This design was run with modified .lib files in place of the original ASAP7 PDK's. Gate delays, capacitances and power were changed (see the excerpt below), so these are not the results of the original ASAP7. The PDK's .lef, .gds and wire RC files are unchanged.

## src/rtl/ldpc15_pkg.sv

```systemverilog
// Shared constants, FSM state type and H715 parity-check rows for the (15,7)
// cyclic code; imported by the encoder and the downstream majority-logic corrector.
package ldpc15_pkg;

  localparam int N = 15;
  localparam int K = 7;
  localparam logic [8:0] G_POLY = 9'h1D1;

  typedef enum logic [1:0] {
    IDLE,
    SHIFT,
    DONE
  } state_t;

  // Row i checks parity bit cw[i] against the message bits that feed it.
  localparam logic [7:0][14:0] H715_ROWS = {
    15'h4580,  // row 7: bits 7, 8, 10, 14
    15'h6740,  // row 6: bits 6, 8, 9, 10, 13, 14
    15'h7620,  // row 5: bits 5, 9, 10, 12, 13, 14
    15'h3B10,  // row 4: bits 4, 8, 9, 11, 12, 13
    15'h5808,  // row 3: bits 3, 11, 12, 14
    15'h2C04,  // row 2: bits 2, 10, 11, 13
    15'h1602,  // row 1: bits 1, 9, 10, 12
    15'h0B01   // row 0: bits 0, 8, 9, 11
  };

  function automatic logic [7:0] h715_syndrome(input logic [14:0] c);
    logic [7:0] s;
    s = 8'h00;
    for (int i = 0; i < 8; i++) begin
      s[i] = ^(c & H715_ROWS[i]);
    end
    return s;
  endfunction

endpackage

```

## src/rtl/ldpc15_lfsr_div.sv

```systemverilog
// Serial polynomial divider by g(x); after K shifts r holds the parity remainder.
module ldpc15_lfsr_div
  import ldpc15_pkg::*;
(
  input  logic       clk,
  input  logic       rst,
  input  logic       clr,
  input  logic       shift_en,
  input  logic       din,
  output logic [7:0] r
);

  logic w_fb;

  assign w_fb = din ^ r[7];

  // NOTE: sequential state uses non-blocking assignments so every flop samples
  // pre-edge values; blocking here would create order-dependent simulation.
  always_ff @(posedge clk) begin
    if (rst) begin
      r <= 8'h00;
    end else if (clr) begin
      r <= 8'h00;
    end else if (shift_en) begin
      r <= {r[6:0], 1'b0} ^ (w_fb ? G_POLY[7:0] : 8'h00);
    end
  end

endmodule

```

## src/rtl/ldpc15_encoder.sv

```systemverilog
// Systematic (15,7) cyclic encoder with valid/ready in and out.
// Optional self-check syndrome enabled by defining LDPC15_ENC_SELFCHECK_EN.
module ldpc15_encoder
  import ldpc15_pkg::*;
(
  input  logic         clk,
  input  logic         rst,
  input  logic         in_valid,
  output logic         in_ready,
  input  logic [K-1:0] msg,
  output logic         out_valid,
  input  logic         out_ready,
  output logic [N-1:0] cw,
  output logic         chk_err
);

  state_t       r_state;
  state_t       w_state_nxt;
  logic [K-1:0] r_msg;
  logic [2:0]   r_step;
  logic [7:0]   w_rem;
  logic         w_clr;
  logic         w_shift;

  // NOTE: every signal written here gets a default first, so no path through
  // the case can leave one unassigned and infer a latch.
  always_comb begin
    w_state_nxt = r_state;
    in_ready    = 1'b0;
    out_valid   = 1'b0;
    w_clr       = 1'b0;
    w_shift     = 1'b0;
    case (r_state)
      IDLE: begin
        in_ready = 1'b1;
        if (in_valid) begin
          w_clr       = 1'b1;
          w_state_nxt = SHIFT;
        end
      end
      SHIFT: begin
        w_shift = 1'b1;
        if (r_step == 3'd6) begin
          w_state_nxt = DONE;
        end
      end
      DONE: begin
        out_valid = 1'b1;
        if (out_ready) begin
          w_state_nxt = IDLE;
        end
      end
      default: w_state_nxt = IDLE;
    endcase
  end

  always_ff @(posedge clk) begin
    if (rst) begin
      r_state <= IDLE;
    end else begin
      r_state <= w_state_nxt;
    end
  end

  // Rotating the message K times feeds it MSB first and leaves it back in
  // place, so no separate holding register is needed for the codeword.
  always_ff @(posedge clk) begin
    if (rst) begin
      r_msg  <= '0;
      r_step <= 3'd0;
    end else if (w_clr) begin
      r_msg  <= msg;
      r_step <= 3'd0;
    end else if (w_shift) begin
      r_msg <= {r_msg[K-2:0], r_msg[K-1]};
      if (r_step != 3'd6) begin
        r_step <= r_step + 3'd1;
      end
    end
  end

  ldpc15_lfsr_div u_lfsr_div (
    .clk      (clk),
    .rst      (rst),
    .clr      (w_clr),
    .shift_en (w_shift),
    .din      (r_msg[K-1]),
    .r        (w_rem)
  );

  assign cw = {r_msg, w_rem};

`ifdef LDPC15_ENC_SELFCHECK_EN
  assign chk_err = (|h715_syndrome(cw)) && out_valid;
`else
  assign chk_err = 1'b0;
`endif

endmodule

```

## config.mk

```make
export PLATFORM = asap7
export DESIGN_NAME = ldpc15_encoder
export DESIGN_NICKNAME = d
export VERILOG_FILES = /design/src/rtl/ldpc15_pkg.sv /design/src/rtl/ldpc15_lfsr_div.sv /design/src/rtl/ldpc15_encoder.sv
export SDC_FILE = /design/constraint.sdc
export NUM_CORES = 1
export LEC_CHECK = 0
export BC_NLDM_LIB_FILES = /design/modified/asap7sc7p5t_AO_RVT_FF_nldm_211120.lib /design/modified/asap7sc7p5t_INVBUF_RVT_FF_nldm_220122.lib /design/modified/asap7sc7p5t_OA_RVT_FF_nldm_211120.lib /design/modified/asap7sc7p5t_SIMPLE_RVT_FF_nldm_211120.lib /design/modified/asap7sc7p5t_SEQ_RVT_FF_nldm_220123.lib
export CAP_MARGIN = 20
export CORE_UTILIZATION = 55
export CORNER = BC
export DETAILED_ROUTE_END_ITERATION = 12
export DONT_BUFFER_PORTS = 1
export GPL_TIMING_DRIVEN = 0
export PLACE_DENSITY = 0.75
export SLEW_MARGIN = 20
export SYNTH_ARGS = -nofsm -noshare
export SYNTH_HDL_FRONTEND = slang
export SYNTH_SLANG_ARGS = --single-unit
```

## constraint.sdc

```tcl
# times in ps, capacitances in fF
create_clock -name clk -period 120 [get_ports clk]
set_input_delay 6 -clock clk [delete_from_list [all_inputs] [get_ports clk]]
set_output_delay 6 -clock clk [all_outputs]
set_load 5 [all_outputs]
```

## asap7_excerpts/config.mk

```make
# From asap7/config.mk (excerpt)
# A value set with ?= is a default, which the design's own settings replace.
export DONT_USE_CELLS          = *x1p*_ASAP7* *xp*_ASAP7*
export DONT_USE_CELLS          += SDF* ICG*
export MIN_ROUTING_LAYER       ?= M2
export MIN_CLK_ROUTING_LAYER   ?= M4
export MAX_ROUTING_LAYER       ?= M7
```

## asap7_excerpts/tech.lef

```lef
# From asap7/lef/asap7_tech_1x_201209.lef (excerpt)
LAYER M2
  TYPE ROUTING ;
  DIRECTION HORIZONTAL ;
  WIDTH 0.018 ;
  PITCH 0.045 0.036 ;
END M2
LAYER M3
  TYPE ROUTING ;
  DIRECTION VERTICAL ;
  PITCH 0.036 ;
  WIDTH 0.018 ;
END M3
LAYER M4
  TYPE ROUTING ;
  DIRECTION HORIZONTAL ;
  PITCH 0.048 ;
  WIDTH 0.024 ;
END M4
LAYER M5
  TYPE ROUTING ;
  DIRECTION VERTICAL ;
  PITCH 0.048 ;
  WIDTH 0.024 ;
END M5
LAYER M6
  TYPE ROUTING ;
  DIRECTION HORIZONTAL ;
  PITCH 0.064 ;
  WIDTH 0.032 ;
END M6
LAYER M7
  TYPE ROUTING ;
  DIRECTION VERTICAL ;
  PITCH 0.064 ;
  WIDTH 0.032 ;
  TYPE ROUTING ;
  DIRECTION VERTICAL ;
END M7
# From asap7/lef/asap7sc7p5t_28_R_1x_220121a.lef (excerpt)
SITE asap7sc7p5t
  CLASS CORE ;
  SIZE 0.054 BY 0.270 ;
END asap7sc7p5t
```

## asap7_excerpts/setRC.tcl

```tcl
# From asap7/setRC.tcl (excerpt)
# Resistance in kohm and capacitance in fF, per um of wire. Final timing uses extracted values instead.
set_layer_rc -layer M2 -resistance 4.62311E-02 -capacitance 1.84542E-01
set_layer_rc -layer M3 -resistance 3.63251E-02 -capacitance 1.53955E-01
set_layer_rc -layer M4 -resistance 2.03083E-02 -capacitance 1.89434E-01
set_layer_rc -layer M5 -resistance 1.93005E-02 -capacitance 1.71593E-01
set_layer_rc -layer M6 -resistance 1.18619E-02 -capacitance 1.76146E-01
set_layer_rc -layer M7 -resistance 1.25311E-02 -capacitance 1.47030E-01
set_wire_rc -signal -resistance 3.23151E-02 -capacitance 1.73323E-01
set_wire_rc -clock -resistance 5.13971E-02 -capacitance 1.44549E-01
```

## asap7_excerpts/modified/cells.lib

```liberty
/* Modified .lib (not the original ASAP7 values) */
/* An excerpt, not the whole library; the values are the modified ones that the flow read. It holds,
   for a selection of cell families, the type with the most instances after synthesis (run 1). It
   also covers part of the worst setup path after layout (run 1). Some of that path's arcs have
   their delay table, with only the index points near the path's slews and loads. Where several
   tables fit an arc's edges, the slowest sets its delay; tables that set no delay on this path are
   left out. Further tables are examples, with their first few index points only. Units and nominal
   conditions, the same in each file, are given once. Everything else is left out. */
/* /design/modified/asap7sc7p5t_AO_RVT_FF_nldm_211120.lib (modified) */
library (asap7sc7p5t_AO_RVT_FF_nldm_211120) {
  delay_model : table_lookup;
  capacitive_load_unit (1,ff);
  leakage_power_unit : "1pW";
  time_unit : "1ps";
  voltage_unit : "1V";
  nom_voltage : 0.77;
  lu_table_template (delay_template_7x7_x1) {
    variable_1 : input_net_transition;
    variable_2 : total_output_net_capacitance;
  }
  cell (AO32x1_ASAP7_75t_R) {
    area : 0.11664;
    leakage_power () {
      value : 136.973;
    }
    pin (Y) {
      direction : output;
      function : "(A1 * A2 * A3) + (B1 * B2)";
    }
    pin (A1) {
      direction : input;
      capacitance : 0.628204;
      rise_capacitance : 0.622667;
      fall_capacitance : 0.628204;
    }
    pin (A2) {
      direction : input;
      capacitance : 0.530803;
      rise_capacitance : 0.530803;
      fall_capacitance : 0.527018;
    }
    pin (A3) {
      direction : input;
      capacitance : 0.584716;
      rise_capacitance : 0.584716;
      fall_capacitance : 0.58063;
    }
    pin (B1) {
      direction : input;
      capacitance : 0.549077;
      rise_capacitance : 0.54823;
      fall_capacitance : 0.549077;
    }
    pin (B2) {
      direction : input;
      capacitance : 0.500691;
      rise_capacitance : 0.500691;
      fall_capacitance : 0.494889;
    }
  }
  cell (AOI21x1_ASAP7_75t_R) {
    area : 0.11664;
    pin (Y) {
      direction : output;
      function : "(!A1 * !B) + (!A2 * !B)";
      timing () {
        related_pin : "A1";
        timing_sense : negative_unate;
        timing_type : combinational;
        cell_rise (delay_template_7x7_x1) {
          index_1 ("5, 10, 20");
          index_2 ("0.72, 1.44, 2.88");
          values ( \
            "7.28454, 9.3379, 13.2767", \
            "8.38273, 10.4717, 14.4513", \
            "9.902, 12.3649, 16.774" \
          );
        }
      }
    }
    pin (A1) {
      direction : input;
      capacitance : 1.40096;
      rise_capacitance : 1.38231;
      fall_capacitance : 1.40096;
    }
    pin (A2) {
      direction : input;
      capacitance : 1.23144;
      rise_capacitance : 1.23039;
      fall_capacitance : 1.23144;
    }
    pin (B) {
      direction : input;
      capacitance : 1.40303;
      rise_capacitance : 1.40303;
      fall_capacitance : 1.40022;
    }
  }
}
/* /design/modified/asap7sc7p5t_INVBUF_RVT_FF_nldm_220122.lib (modified) */
library (asap7sc7p5t_INVBUF_RVT_FF_nldm_211120) {
  lu_table_template (delay_template_7x7_x1) {
    variable_1 : input_net_transition;
    variable_2 : total_output_net_capacitance;
  }
  power_lut_template (power_template_7x7_x1) {
    variable_1 : input_transition_time;
    variable_2 : total_output_net_capacitance;
  }
  cell (BUFx6f_ASAP7_75t_R) {
    area : 0.1458;
    leakage_power () {
      value : 292.242;
    }
    pin (Y) {
      direction : output;
      function : "A";
      timing () {
        related_pin : "A";
        timing_sense : positive_unate;
        timing_type : combinational;
        cell_rise (delay_template_7x7_x1) {
          index_1 ("10, 20");
          index_2 ("2.88, 5.76");
          values ( \
            "11.7348, 13.2897", \
            "14.0672, 15.6401" \
          );
        }
      }
      internal_power () {
        related_pin : "A";
        rise_power (power_template_7x7_x1) {
          index_1 ("5, 10");
          index_2 ("2.88, 5.76, 11.52");
          values ( \
            "0.786794, 0.818943, 0.856889", \
            "0.767561, 0.797875, 0.824942" \
          );
        }
      }
    }
    pin (A) {
      direction : input;
      capacitance : 1.25317;
      rise_capacitance : 1.25317;
      fall_capacitance : 1.24984;
    }
  }
  cell (INVx1_ASAP7_75t_R) {
    area : 0.04374;
    leakage_power () {
      value : 39.4656;
    }
    pin (Y) {
      direction : output;
      function : "!A";
      timing () {
        related_pin : "A";
        timing_sense : negative_unate;
        timing_type : combinational;
        cell_rise (delay_template_7x7_x1) {
          index_1 ("5, 10, 20");
          index_2 ("0.72, 1.44, 2.88");
          values ( \
            "3.29476, 4.54755, 7.0007", \
            "4.23236, 5.61434, 8.05645", \
            "5.55926, 7.39494, 10.2876" \
          );
        }
      }
    }
    pin (A) {
      direction : input;
      capacitance : 0.724739;
      rise_capacitance : 0.724699;
      fall_capacitance : 0.724739;
    }
  }
}
/* /design/modified/asap7sc7p5t_OA_RVT_FF_nldm_211120.lib (modified) */
library (asap7sc7p5t_OA_RVT_FF_nldm_211120) {
  lu_table_template (delay_template_7x7_x1) {
    variable_1 : input_net_transition;
    variable_2 : total_output_net_capacitance;
  }
  power_lut_template (power_template_7x7_x1) {
    variable_1 : input_transition_time;
    variable_2 : total_output_net_capacitance;
  }
  cell (OA21x2_ASAP7_75t_R) {
    area : 0.10206;
    leakage_power () {
      value : 182.325;
    }
    pin (Y) {
      direction : output;
      function : "(A1 * B) + (A2 * B)";
      timing () {
        related_pin : "B";
        timing_sense : positive_unate;
        timing_type : combinational;
        when : "(A1 * !A2)";
        cell_rise (delay_template_7x7_x1) {
          index_1 ("5, 10");
          index_2 ("1.44, 2.88");
          values ( \
            "14.7607, 17.0821", \
            "15.5962, 17.9161" \
          );
        }
      }
      internal_power () {
        related_pin : "B";
        when : "(!A1 * A2)";
        rise_power (power_template_7x7_x1) {
          index_1 ("5, 10, 20");
          index_2 ("1.44, 2.88");
          values ( \
            "0.280797, 0.293792", \
            "0.273167, 0.285299", \
            "0.267016, 0.275698" \
          );
        }
      }
    }
    pin (A1) {
      direction : input;
      capacitance : 0.51942;
      rise_capacitance : 0.512501;
      fall_capacitance : 0.51942;
    }
    pin (A2) {
      direction : input;
      capacitance : 0.544732;
      rise_capacitance : 0.544732;
      fall_capacitance : 0.544674;
    }
    pin (B) {
      direction : input;
      capacitance : 0.53451;
      rise_capacitance : 0.53451;
      fall_capacitance : 0.528572;
    }
  }
}
/* /design/modified/asap7sc7p5t_SIMPLE_RVT_FF_nldm_211120.lib (modified) */
library (asap7sc7p5t_SIMPLE_RVT_FF_nldm_250407) {
  lu_table_template (delay_template_7x7) {
    variable_1 : input_net_transition;
    variable_2 : total_output_net_capacitance;
  }
  cell (AND2x2_ASAP7_75t_R) {
    area : 0.08748;
    cell_leakage_power : 156.276;
    leakage_power () {
      value : 156.276;
    }
    pin (Y) {
      direction : output;
      function : "(A * B)";
    }
    pin (A) {
      direction : input;
      capacitance : 0.508974;
      rise_capacitance : 0.508974;
      fall_capacitance : 0.498812;
    }
    pin (B) {
      direction : input;
      capacitance : 0.51931;
      rise_capacitance : 0.518525;
      fall_capacitance : 0.51931;
    }
  }
  cell (AND2x4_ASAP7_75t_R) {
    area : 0.1458;
    pin (Y) {
      direction : output;
      function : "(A * B)";
      timing () {
        related_pin : "A";
        timing_sense : positive_unate;
        timing_type : combinational;
        cell_fall (delay_template_7x7) {
          index_1 ("10, 20");
          index_2 ("2.88, 5.76, 11.52");
          values ( \
            "14.3734, 16.3818, 19.8189", \
            "17.3463, 19.3531, 22.7938" \
          );
        }
      }
    }
    pin (A) {
      direction : input;
      capacitance : 1.01546;
      rise_capacitance : 1.01546;
      fall_capacitance : 0.995112;
    }
    pin (B) {
      direction : input;
      capacitance : 0.97857;
      rise_capacitance : 0.976833;
      fall_capacitance : 0.97857;
    }
  }
  cell (NAND2x1_ASAP7_75t_R) {
    area : 0.08748;
    cell_leakage_power : 119.757;
    leakage_power () {
      value : 119.757;
    }
    pin (Y) {
      direction : output;
      function : "(!A) + (!B)";
      timing () {
        related_pin : "A";
        timing_sense : negative_unate;
        timing_type : combinational;
        cell_rise (delay_template_7x7) {
          index_1 ("5, 10");
          index_2 ("0.72, 1.44, 2.88");
          values ( \
            "6.1264, 7.70819, 10.7829", \
            "7.42124, 9.01248, 12.1082" \
          );
        }
      }
    }
    pin (A) {
      direction : input;
      capacitance : 1.14372;
      rise_capacitance : 1.14372;
      fall_capacitance : 1.10803;
    }
    pin (B) {
      direction : input;
      capacitance : 1.14538;
      rise_capacitance : 1.14368;
      fall_capacitance : 1.14538;
    }
  }
  cell (NOR2x1_ASAP7_75t_R) {
    area : 0.08748;
    cell_leakage_power : 59.6348;
    leakage_power () {
      value : 59.6348;
    }
    pin (Y) {
      direction : output;
      function : "(!A * !B)";
      timing () {
        related_pin : "A";
        timing_sense : negative_unate;
        timing_type : combinational;
        cell_rise (delay_template_7x7) {
          index_1 ("5, 10, 20");
          index_2 ("0.72, 1.44, 2.88");
          values ( \
            "4.32459, 5.52863, 7.88357", \
            "5.10138, 6.34385, 8.71057", \
            "6.10214, 7.5835, 10.2133" \
          );
        }
      }
    }
    pin (A) {
      direction : input;
      capacitance : 0.904235;
      rise_capacitance : 0.873783;
      fall_capacitance : 0.904235;
    }
    pin (B) {
      direction : input;
      capacitance : 0.916478;
      rise_capacitance : 0.916478;
      fall_capacitance : 0.914851;
    }
  }
  cell (OR3x1_ASAP7_75t_R) {
    area : 0.08748;
    cell_leakage_power : 88.8242;
    leakage_power () {
      value : 88.8242;
    }
    pin (Y) {
      direction : output;
      function : "(A) + (B) + (C)";
      timing () {
        related_pin : "A";
        timing_sense : positive_unate;
        timing_type : combinational;
        cell_rise (delay_template_7x7) {
          index_1 ("5, 10");
          index_2 ("0.72, 1.44, 2.88");
          values ( \
            "9.08683, 10.9802, 14.5289", \
            "10.3669, 12.2626, 15.8182" \
          );
        }
      }
    }
    pin (A) {
      direction : input;
      capacitance : 0.516419;
      rise_capacitance : 0.516419;
      fall_capacitance : 0.515449;
    }
    pin (B) {
      direction : input;
      capacitance : 0.484418;
      rise_capacitance : 0.475153;
      fall_capacitance : 0.484418;
    }
    pin (C) {
      direction : input;
      capacitance : 0.510552;
      rise_capacitance : 0.500199;
      fall_capacitance : 0.510552;
    }
  }
  cell (TIELOx1_ASAP7_75t_R) {
    area : 0.04374;
    cell_leakage_power : 2.07838;
    leakage_power () {
      value : 2.07838;
    }
    pin (L) {
      direction : output;
      function : "0";
    }
  }
  cell (XNOR2x2_ASAP7_75t_R) {
    area : 0.16038;
    cell_leakage_power : 237.722;
    leakage_power () {
      value : 237.722;
    }
    pin (Y) {
      direction : output;
      function : "(A * B) + (!A * !B)";
      timing () {
        related_pin : "A";
        timing_sense : non_unate;
        timing_type : combinational;
        cell_rise (delay_template_7x7) {
          index_1 ("5, 10");
          index_2 ("1.44, 2.88");
          values ( \
            "18.0397, 20.0123", \
            "19.0449, 21.0222" \
          );
        }
      }
    }
    pin (A) {
      direction : input;
      capacitance : 0.974016;
      rise_capacitance : 0.968247;
      fall_capacitance : 0.974016;
    }
    pin (B) {
      direction : input;
      capacitance : 0.912906;
      rise_capacitance : 0.912906;
      fall_capacitance : 0.826395;
    }
  }
}
/* /design/modified/asap7sc7p5t_SEQ_RVT_FF_nldm_220123.lib (modified) */
library (asap7sc7p5t_SEQ_RVT_FF_nldm_220123) {
  lu_table_template (delay_template_7x7) {
    variable_1 : input_net_transition;
    variable_2 : total_output_net_capacitance;
  }
  power_lut_template (passive_power_template_7x1) {
    variable_1 : input_transition_time;
  }
  cell (DFFHQNx1_ASAP7_75t_R) {
    area : 0.2916;
    leakage_power () {
      value : 140.149;
    }
    pin (QN) {
      direction : output;
      function : "IQN";
    }
    pin (CLK) {
      direction : input;
      capacitance : 0.615972;
      rise_capacitance : 0.61059;
      fall_capacitance : 0.615972;
      internal_power () {
        when : "(!D * !QN)";
        fall_power (passive_power_template_7x1) {
          index_1 ("5, 10, 20");
          values ( \
            "0.664244, 0.658882, 0.65411" \
          );
        }
      }
    }
    pin (D) {
      direction : input;
      capacitance : 0.733193;
      rise_capacitance : 0.733193;
      fall_capacitance : 0.730722;
    }
    ff (IQN,IQNN) {
      clocked_on : "CLK";
      next_state : "!D";
    }
  }
  cell (DFFHQNx2_ASAP7_75t_R) {
    area : 0.30618;
    pin (QN) {
      direction : output;
      function : "IQN";
      timing () {
        related_pin : "CLK";
        timing_sense : non_unate;
        timing_type : rising_edge;
        cell_fall (delay_template_7x7) {
          index_1 ("20, 40");
          index_2 ("2.88, 5.76");
          values ( \
            "35.7204, 40.5476", \
            "38.6448, 43.469" \
          );
        }
      }
    }
    pin (CLK) {
      direction : input;
      capacitance : 0.615912;
      rise_capacitance : 0.61055;
      fall_capacitance : 0.615912;
    }
    pin (D) {
      direction : input;
      capacitance : 0.733433;
      rise_capacitance : 0.733433;
      fall_capacitance : 0.73093;
    }
    ff (IQN,IQNN) {
      clocked_on : "CLK";
      next_state : "!D";
    }
  }
}
```

# results with the modified .lib
Word level (Yosys, flattened, before mapping)
Index checks and enable logic that the tools add are counted.
{"block": "totals", "inputBits": 11, "regBits": 20}
{"block": "classes", "n_eq_ne": 7, "mux": 12, "n_bitwise": 2, "reduce_logical": 5, "addsub": 1}
{"op": "two-way mux 7 bit", "n": 2}
{"op": "two-way mux 8 bit", "n": 1}
{"op": "bitwise XOR 8 bit", "n": 1}
{"op": "two-way mux 2 bit", "n": 3}
{"op": "inequality test 2 bit, second input constant", "n": 3}
{"op": "one-hot mux 2 bit (3 select lines)", "n": 1}
{"op": "two-way mux 1 bit", "n": 5}
{"op": "adder 3 x 1 -> 3 bit, second input constant", "n": 1}
{"op": "equality test 3 bit, second input constant", "n": 1}
{"op": "inequality test 3 bit, second input constant", "n": 1}
{"op": "AND reduction 3 bit", "n": 1}
{"op": "equality test 2 x 1 -> 1 bit, second input constant", "n": 1}
{"op": "equality test 2 bit, second input constant", "n": 1}
{"op": "logical NOT 2 bit", "n": 1}
{"op": "AND reduction 2 bit", "n": 1}
{"op": "nonzero test 2 bit", "n": 1}
{"op": "OR reduction 2 bit", "n": 1}
{"op": "bitwise XOR 1 bit", "n": 1}

Logic depth before layout (Yosys ltp)
Gate-level depths: netlist (run 1).
{"block": "depth", "depth_word": 4, "mapped_depth": 6, "mapped_depth_nobuf": 4}

Hierarchy
A second synthesis (run 1) with hierarchy kept.
{"block": "hier_totals", "cells_unflattened": 120, "hier_area_um2": 14.784}
{"mod": "ldpc15_encoder", "cells_each": 69, "area_each_um2": 8.588, "instances": 1, "seq_area_each_um2": 3.499}
{"mod": "ldpc15_lfsr_div", "cells_each": 51, "area_each_um2": 6.196, "instances": 1, "seq_area_each_um2": 2.333}

Least setup slack after synthesis (run 1)
Ideal clock, no wire load.
{"block": "synth_path", "path_kind": "flip-flop to flip-flop", "from": "register r_state[0]", "to": "register u_lfsr_div.r[3]", "n_path_buf": 3, "path_stages_with_launch": 7, "path_slack_ps": -11.2, "period_less_slack_ps": 131.2, "t_arrival_ps": 120.3, "path_cell_list": "DFFHQNx1 AND2x4 BUFx6f AOI21x1 BUFx6f OA211x2 BUFx6f"}
{"block": "synth_via", "elab_chain_len": 3, "word_cells_on_any_way": 5, "classes_between": "1 x eq/ne; 2 x mux; 2 x reduce/logical"}
{"element": "start: declaration", "line_no": "ldpc15_encoder.sv:17", "rtl": "state_t r_state;"}
{"element": "start signal: assignment", "line_no": "ldpc15_encoder.sv:61", "rtl": "r_state <= w_state_nxt;"}
{"element": "logical NOT 2 bit", "line_no": "ldpc15_encoder.sv:33", "rtl": "case (r_state)"}
{"element": "two-way mux 1 bit", "line_no": "ldpc15_encoder.sv:33"}
{"element": "OR reduction 2 bit (no source line)"}
{"element": "end signal: assignment", "line_no": "ldpc15_lfsr_div.sv:25", "rtl": "r <= {r[6:0], 1'b0} ^ (w_fb ? G_POLY[7:0] : 8'h00);"}
{"element": "end: declaration", "line_no": "ldpc15_lfsr_div.sv:10", "rtl": "output logic [7:0] r"}
Parallel ways exist; a longest one is shown, timed or not.
A chain may end at the register's enable or synchronous reset.

Worst setup path in the final report (run 1)
{"block": "layout_path", "from": "register r_state[1]", "to": "register u_lfsr_div.r[6]"}
The elaborated chain is that of the path after synthesis.

Use of the excerpt's cells after synthesis (run 1)
{"lib_cell": "DFFHQNx1", "n": 20, "area_um2": 5.832}
{"lib_cell": "INVx1", "n": 19, "area_um2": 0.831}
{"lib_cell": "OA21x2", "n": 14, "area_um2": 1.429}
{"lib_cell": "NOR2x1", "n": 8, "area_um2": 0.700}
{"lib_cell": "BUFx6f", "n": 7, "area_um2": 1.021}
{"lib_cell": "AO32x1", "n": 7, "area_um2": 0.816}
{"lib_cell": "OR3x1", "n": 6, "area_um2": 0.525}
{"lib_cell": "XNOR2x2", "n": 4, "area_um2": 0.642}
{"lib_cell": "AND2x2", "n": 4, "area_um2": 0.350}
{"lib_cell": "NAND2x1", "n": 2, "area_um2": 0.175}
{"lib_cell": "AND2x4", "n": 1, "area_um2": 0.146}
{"lib_cell": "AOI21x1", "n": 1, "area_um2": 0.117}
{"lib_cell": "TIELOx1", "n": 1, "area_um2": 0.044}
{"lib_cell": "other types (7)", "n": 19, "area_um2": 1.939}
{"lib_cell": "total", "n": 113, "area_um2": 14.565}

Slew, load and delay along the final worst setup path (run 1)
Extracted parasitics: loads include the wires, and delays are computed at the effective capacitance, not at the whole load.
{"block": "layout_launch", "path_kind": "flip-flop to flip-flop", "launch_clock_arrival_ps": 31.9}
{"lib_cell": "DFFHQNx2", "arc": "CLK->QN", "edge_in_out": "rise->fall", "input_wire_delay_ps": 0.0, "input_transition_ps": 24.6, "load_fF": 3.79, "arc_delay_ps": 37.8}
{"lib_cell": "AND2x4", "arc": "A->Y", "edge_in_out": "fall->fall", "input_wire_delay_ps": 0.4, "input_transition_ps": 17.9, "load_fF": 3.54, "arc_delay_ps": 17.1}
{"lib_cell": "BUFx12f", "arc": "A->Y", "edge_in_out": "fall->fall", "input_wire_delay_ps": 0.2, "input_transition_ps": 7.4, "load_fF": 9.18, "arc_delay_ps": 12.3}
{"lib_cell": "AOI21x1", "arc": "A1->Y", "edge_in_out": "fall->rise", "input_wire_delay_ps": 0.3, "input_transition_ps": 8.4, "load_fF": 1.77, "arc_delay_ps": 11.0}
{"lib_cell": "BUFx6f", "arc": "A->Y", "edge_in_out": "rise->rise", "input_wire_delay_ps": 0.2, "input_transition_ps": 16.4, "load_fF": 5.24, "arc_delay_ps": 14.3}
{"lib_cell": "OA21x2", "arc": "B->Y", "edge_in_out": "rise->rise", "input_wire_delay_ps": 0.5, "input_transition_ps": 8.4, "load_fF": 0.59, "arc_delay_ps": 14.0}
{"lib_cell": "OA21x2", "arc": "B->Y", "edge_in_out": "rise->rise", "input_wire_delay_ps": 0.0, "input_transition_ps": 5.9, "load_fF": 0.86, "arc_delay_ps": 14.0}
{"block": "layout_capture", "t_arrival_ps": 153.8, "required_ps": 146.8, "path_slack_ps": -7.1}

# results with the modified .lib
==> results_dict.tcl, run 1 <==
set metrics [dict create \
    worst_clock_skew_ps 3.01 \
    timing.critical_path.buf_inv 2 \
    groute.usage.overall 0.0638 \
    path_max_fanout 8 \
    fp.dieH_um 7.15 \
    drt_wl_total_um 249 \
    ys_ff_latch 20 \
    synth_area_leaders "DFFHQNx1 (40%), OA21x2 (9.8%), BUFx6f (7.0%)" \
    yosysWarnings 1 \
    drc 0 \
    viasPerCell 6.29 \
    fin_crit_sh 1.06 \
    drv_slew 0 \
    grt_pass1_vias 1002 \
    synth_cell_types 20 \
    synth_top_area_cell "DFFHQNx1" \
    critPathRequiredTime_ps 147 \
    worstReg2RegStart "r_state[1]" \
    finalSetupViolations 5 \
    finalWorstSetupSlack_ps -7.07 \
    peakVddDrop_mv 12.0 \
    postSynthCellCount 113 \
    drt-initial-drc-count 9 \
    yosysSeqAreaShare 0.400 \
    fin_crit_ps 127 \
    worstMarginPinSlew_ps 30.4 \
    firstDrtPassIters 2 \
    ioPinCount 29 \
    path_clk_slew_ps 25 \
    layout_common_cells "DFFHQNx1 (18), INVx1 (17), BUFx2 (17), OA21x2 (14), NOR2x1 (8)" \
    rsz0062_at_grt "true" \
    finalHoldViolCount 2 \
    fmax_ghz 7.87 \
    die_width_um 7.15 \
    post-place-ws_ps -14.6 \
    syn_area_um2 14.6 \
    h-tree-depth 1 \
    fp-row-count 18 \
    crit_chain "AND2x4 -> BUFx12f -> AOI21x1 -> BUFx6f -> OA21x2 -> OA21x2" \
    cts_tree "done" \
    hold_class "in2reg" \
    core_um2 24.7 \
    insertion_delay_ps 33 \
    layout-drive-gt1-share 0.477 \
    initial_core_util 0.590 \
    die_area_um2 51.1 \
    clock_sinks 20 \
    powerDensity_nw_per_um2 31100 \
    final_common_cell "DFFHQNx1" \
    end_kind "flip-flop" \
    worst_ep_arrival_time_ps 154 \
    avgSynthCellArea_um2 0.129 \
    min-delay-start "rst" \
    wl_m3_um 115 \
    yosysTopAreaCellShare 0.400 \
    rr_endpoint "u_lfsr_div.r[6]" \
    vias 1031 \
    hold_ws_ps -31.9 \
    nNetsFinal 140 \
    violations "negative hold slack, negative setup slack" \
    criticalPathCategory "reg2reg" \
    reg2reg_slack_ps -7 \
    antenna_cells 0 \
    cts-root-buf "BUFx2" \
    wl_m2_um 93 \
    finalNonFillerCells 164 \
    holdPathStages 1 \
    startpoint_type "flip-flop" \
    cts_hold_buf 9 \
    grt_pass1_wl_um 419 \
    crit_family "compound AO/OA/AOI/OAI gates" \
    numCtsBuffers 3 \
    dp_hpwl_um 184 \
    area_growth_pct 16.6 \
    critPathLaunch "r_state[1]" \
    cpMostUsedCell "OA21x2" \
    relSlewSlack 0.905 \
    slowest_stage "DFFHQNx2" \
    cts_max_path_buffers 2 \
    gp_congestion 0.486 \
    utilization 0.689 \
    dr_wl_m4_um 21 \
    routedWlPerCell_um 1.52 \
    syn_nets 124 \
    place_inst 149 \
    ant_nets 0 \
    status "finished, violations left" \
    p_leak_nw 13.8 \
    grt_max_degree 12 \
    r2r_cells 6 \
    cap_viol_max_count 0 \
    port_buffers 0 \
    critPathMaxStageDelay_ps 38 \
    hold_end "r_state[1]" \
    overflow 0 \
]
==> how the worst max path moves through the flow <==
stage                      endpoint  slack (ps)  depth (start not counted)
floorplan           u_lfsr_div.r[3]          -9                          6
global placement    u_lfsr_div.r[1]         -14                          6
detailed placement         r_msg[5]         -15                          5
CTS                 u_lfsr_div.r[1]          -6                          6
global route        u_lfsr_div.r[6]         -11                          6
finish              u_lfsr_div.r[6]          -7                          6
==> power breakdown <==
part           switching, mW  internal, mW  leakage [nW]  total [mW]
clock                 0.0864        0.0543         0.195       0.141
combinational         0.0623        0.0740          10.5       0.136
sequential           0.00875         0.243          3.11       0.252
total                  0.157         0.371          13.8       0.529
==> layer usage <==
layer,track usage,share of wire
M7,0,0
M6,0,0
M5,0.0363,0.076
M4,0.0182,0.084
M3,0.120,0.46
M2,0.139,0.37
==> cells by family (layout without fill, tap and decap cells) <==
kind of cell,after synthesis,after routing,share of synthesized area
compound gates,30,30,0.226
simple gates,26,26,0.162
flops,20,20,0.400
xor+xnor,5,5,0.0551
buf+inv,31,46,0.153
other cells,1,1,0.00300
==> state kept, by name, indices dropped and copies added (netlist names) <==
name / cells
r_step: 3
r_state: 2
r_msg: 7
u_lfsr_div.r: 8
==> layout make-up <==
cell class / count / area, µm²
Fill cell: 119 / 7.68
Multi-Input combinational cell: 61 / 6.58
Sequential cell: 20 / 5.86
Timing Repair Buffer: 16 / 1.46
Tap cell: 36 / 1.05
Inverter: 19 / 0.860
Buffer: 7 / 0.846
Clock buffer: 4 / 0.292
Tie cell: 1 / 0.0437
==> what timing repair did <==
action / in CTS / in global routing
gates cloned: 1 / 0
setup buffers: 4 / 2
gates resized for setup: 2 / 5
endpoints found under the setup margin: 11 / 12
endpoints found under the hold margin: 10 / 2
pin swaps: 1 / 6
==> synth_stat cells <==
cell type,instances
OR4x1,2
OA21x2,14
AOI21x1,1
AND2x2,4
XOR2x2,1
AO32x1,7
OAI21x1,2
INVx1,19
OA211x2,6
AND3x1,3
BUFx6f,7
NAND2x1,2
BUFx2,4
AND2x4,1
BUFx3,1
DFFHQNx1,20
NOR2x1,8
TIELOx1,1
XNOR2x2,4
OR3x1,6
==> through the flow <==
step                      TNS (ps)  total power, mW  cell area, µm²
after floorplan              -72.6            0.378            14.7
after CTS                    -58.9            0.535            17.3
after detailed placement      -138            0.386            15.7
after global routing         -47.3            0.543            17.0
final                        -25.4            0.529            17.0
after global placement        -134            0.385            15.7
Power figures use the tool's default switching activity.
==> inputs of run 2 (changes only) <==
Settings changed: ABC_AREA from default to 1, CORE_UTILIZATION 55 to 56, PLACE_DENSITY 0.75 to 0.76.
# results with the modified .lib
==> run 2 against run 1 <==
  * The flow now finishes without violations
  * Count of clock-buffer cells in the layout did not move
  * Clock skew fell by 0.24 ps
  * Critical path depth did not move
  * Global-route usage rose by 0.38 points
  * Die area rose by 13%
  * Register-to-register slack improved by 13 ps
  * Power rose by 39%
  * Worst setup slack improved by 13 ps
  * Routed wire length rose by 20%
  * Sequential power rose by 4%
==> results_dict.tcl, run 2 <==
set metrics [dict create \
    rsz0062_at_grt "false" \
    top_regs "u_lfsr_div.r: 8 flops, r_msg: 7 flops, r_step: 3 flops" \
    synth_top_area_cell "DFFHQNx1" \
    dp_hpwl_um 205 \
    fin_crit_sh 0.954 \
    antenna_cells 0 \
    drv_slew 0 \
    cts_max_path_buffers 2 \
    path_max_fanout 9 \
    path_clk_slew_ps 30 \
    clock_sinks 20 \
    hold_class "in2reg" \
    nNetsFinal 198 \
    die_area_um2 57.6 \
    overflow 0 \
    switching_share 0.312 \
    fin_setup_tns_ps 0 \
    relSlewSlack 0.904 \
    core_um2 29.7 \
    finalSetupViolations 0 \
    worst_clock_skew_ps 2.77 \
    fp.dieH_um 7.59 \
    initial_core_util 0.588 \
    async_reset_ff_frac 0 \
    syn_nets 160 \
    die_width_um 7.59 \
    finalHoldViolCount 0 \
    avgSynthCellArea_um2 0.117 \
    p_seq_frac 0.355 \
    syn_area_um2 17.5 \
    criticalPathCategory "reg2reg" \
    gp_congestion 0.490 \
    area_growth_pct 24.5 \
    fp-row-count 20 \
    postSynthCellCount 149 \
    powerDensity_nw_per_um2 33800 \
    layout-drive-gt1-share 0.317 \
    p_int_uw 506 \
    worstMarginPinSlew_ps 30.9 \
    worst_ep_arrival_time_ps 143 \
    cap_viol_max_count 0 \
    drc 0 \
    startpoint_type "flip-flop" \
    yosysSeqAreaShare 0.334 \
    groute.usage.overall 0.0676 \
    cts_tree "done" \
    h-tree-depth 1 \
    vias 1176 \
    ant_nets 0 \
    p_switching_uw 230 \
    p_leak_nw 14.3 \
    fin_crit_ps 114 \
    power_uw 735 \
    ioPinCount 29 \
    yosys-top-cells-count "NOR2x1 (54), INVx1 (31), DFFHQNx1 (20), NOR3x1 (15), OA21x2 (6)" \
    hold_ws_ps 1.01 \
    drt-initial-drc-count 16 \
    peakVddDrop_mv 24.6 \
    largest_register_ffs 8 \
    layout_common_cells "NOR2x1 (54), BUFx2 (35), INVx1 (31), DFFHQNx1 (19), NOR3x1 (15)" \
    port_buffers 0 \
    insertion_delay_ps 33 \
    grt_max_degree 13 \
    yosysTopAreaCellShare 0.334 \
    pwr-share-comb 0.273 \
    ys_ff_latch 20 \
    routedWlPerCell_um 1.32 \
    p_clk_frac 0.372 \
    synth_most_common_cell "NOR2x1" \
    firstDrtPassIters 2 \
    critPathRequiredTime_ps 148 \
    drt_wl_total_um 298 \
    grt_pass1_wl_um 517 \
    grt_pass1_vias 1270 \
    top_register "u_lfsr_div.r" \
    viasPerCell 5.20 \
    numCtsBuffers 3 \
    end_kind "flip-flop" \
    ys.flop_type "DFFHQNx1" \
    cts-root-buf "BUFx2" \
    yosysWarnings 1 \
    fmax_ghz 8.73 \
    synth_area_leaders "DFFHQNx1 (33%), NOR2x1 (27%), NOR3x1 (14%)" \
    status "completed" \
    synth_cell_types 17 \
    final_common_cell "NOR2x1" \
]
[run 2: routing by layer]
layer / vias to the layer above / share of wire / wire (µm) / GRT usage
M7: - / 0 / 0 / 0
M6: 0 / 0 / 0 / 0
M5: 0 / 0.030 / 9 / 0.0182
M4: 16 / 0.081 / 24 / 0.0257
M3: 47 / 0.53 / 158 / 0.155
M2: 608 / 0.36 / 106 / 0.128
M1: 505 / - / - / -
[run 2: path summary, 6_finish.rpt]
| kind | from | to | slack [ps] | cells after the start |
|---|---|---|---|---|
| setup reg to reg | r_state[0] | u_lfsr_div.r[5] | 6 | 6 |
| hold reg to reg | r_step[0] | r_step[0] | 35 | 2 |
| setup / recovery | r_state[0] | u_lfsr_div.r[5] | 6 | 6 |
| hold / removal | rst | u_lfsr_div.r[6] | 1 | 5 |
[run 2: kinds of logic after synthesis]
family	count (synthesis)	synth area share
AOI/OAI and AO/OA	11	0.0684
xor gates and xnor gates	2	0.0183
and+or+nand+nor	76	0.460
other	1	0.00250
DFF	20	0.334
buffers and inverters	39	0.118
[run 2: repair_timing]
item                       CTS  global route
resized for setup            0             1
setup buffers                0             3
hold buffers                30             0
hold endpoints to repair    20             0
setup endpoints to repair    0             9
[run 2: area by class of cell]
cell class,count,area (µm²)
Multi-Input combinational cell,89,9.55
Fill cell,142,7.98
Sequential cell,20,5.85
Timing Repair Buffer,33,2.45
Inverter,35,1.65
Tap cell,40,1.17
Clock buffer,4,0.656
Buffer,4,0.408
Tie cell,1,0.0437
[run 2: critical path, cell delays in order (launching register included)]
cell and delay [ps]:
DFFHQNx1 36, INVx2 11, NOR2x2 10, NAND2x2 16, INVx3 6, NOR2x2 10, OA21x2 16
[run 2: power groups by stage]
stage          clock network [mW]  registers, mW  logic, mW
6_report                    0.273          0.261      0.201
5_1_grt                     0.282          0.263      0.210
4_1_cts                     0.274          0.262      0.197
3_5_place_dp                    0          0.271      0.167
3_3_place_gp                    0          0.270      0.166
2_1_floorplan                   0          0.269      0.156
[run 2: metrics by stage]
| step | cells | setup WS [ps] | instance area [µm²] | util |
|---|---|---|---|---|
| 3_5_place_dp | 189 | 2.59 | 18.6 | 0.627 |
| 4_1_cts | 223 | 3.44 | 21.5 | 0.723 |
| 5_1_grt | 226 | 2.23 | 21.8 | 0.732 |
| 2_1_floorplan | 149 | 10.7 | 17.5 | - |
| 3_3_place_gp | 189 | 3.63 | 18.6 | 0.627 |
| 6_report | 226 | 5.51 | 21.8 | 0.732 |
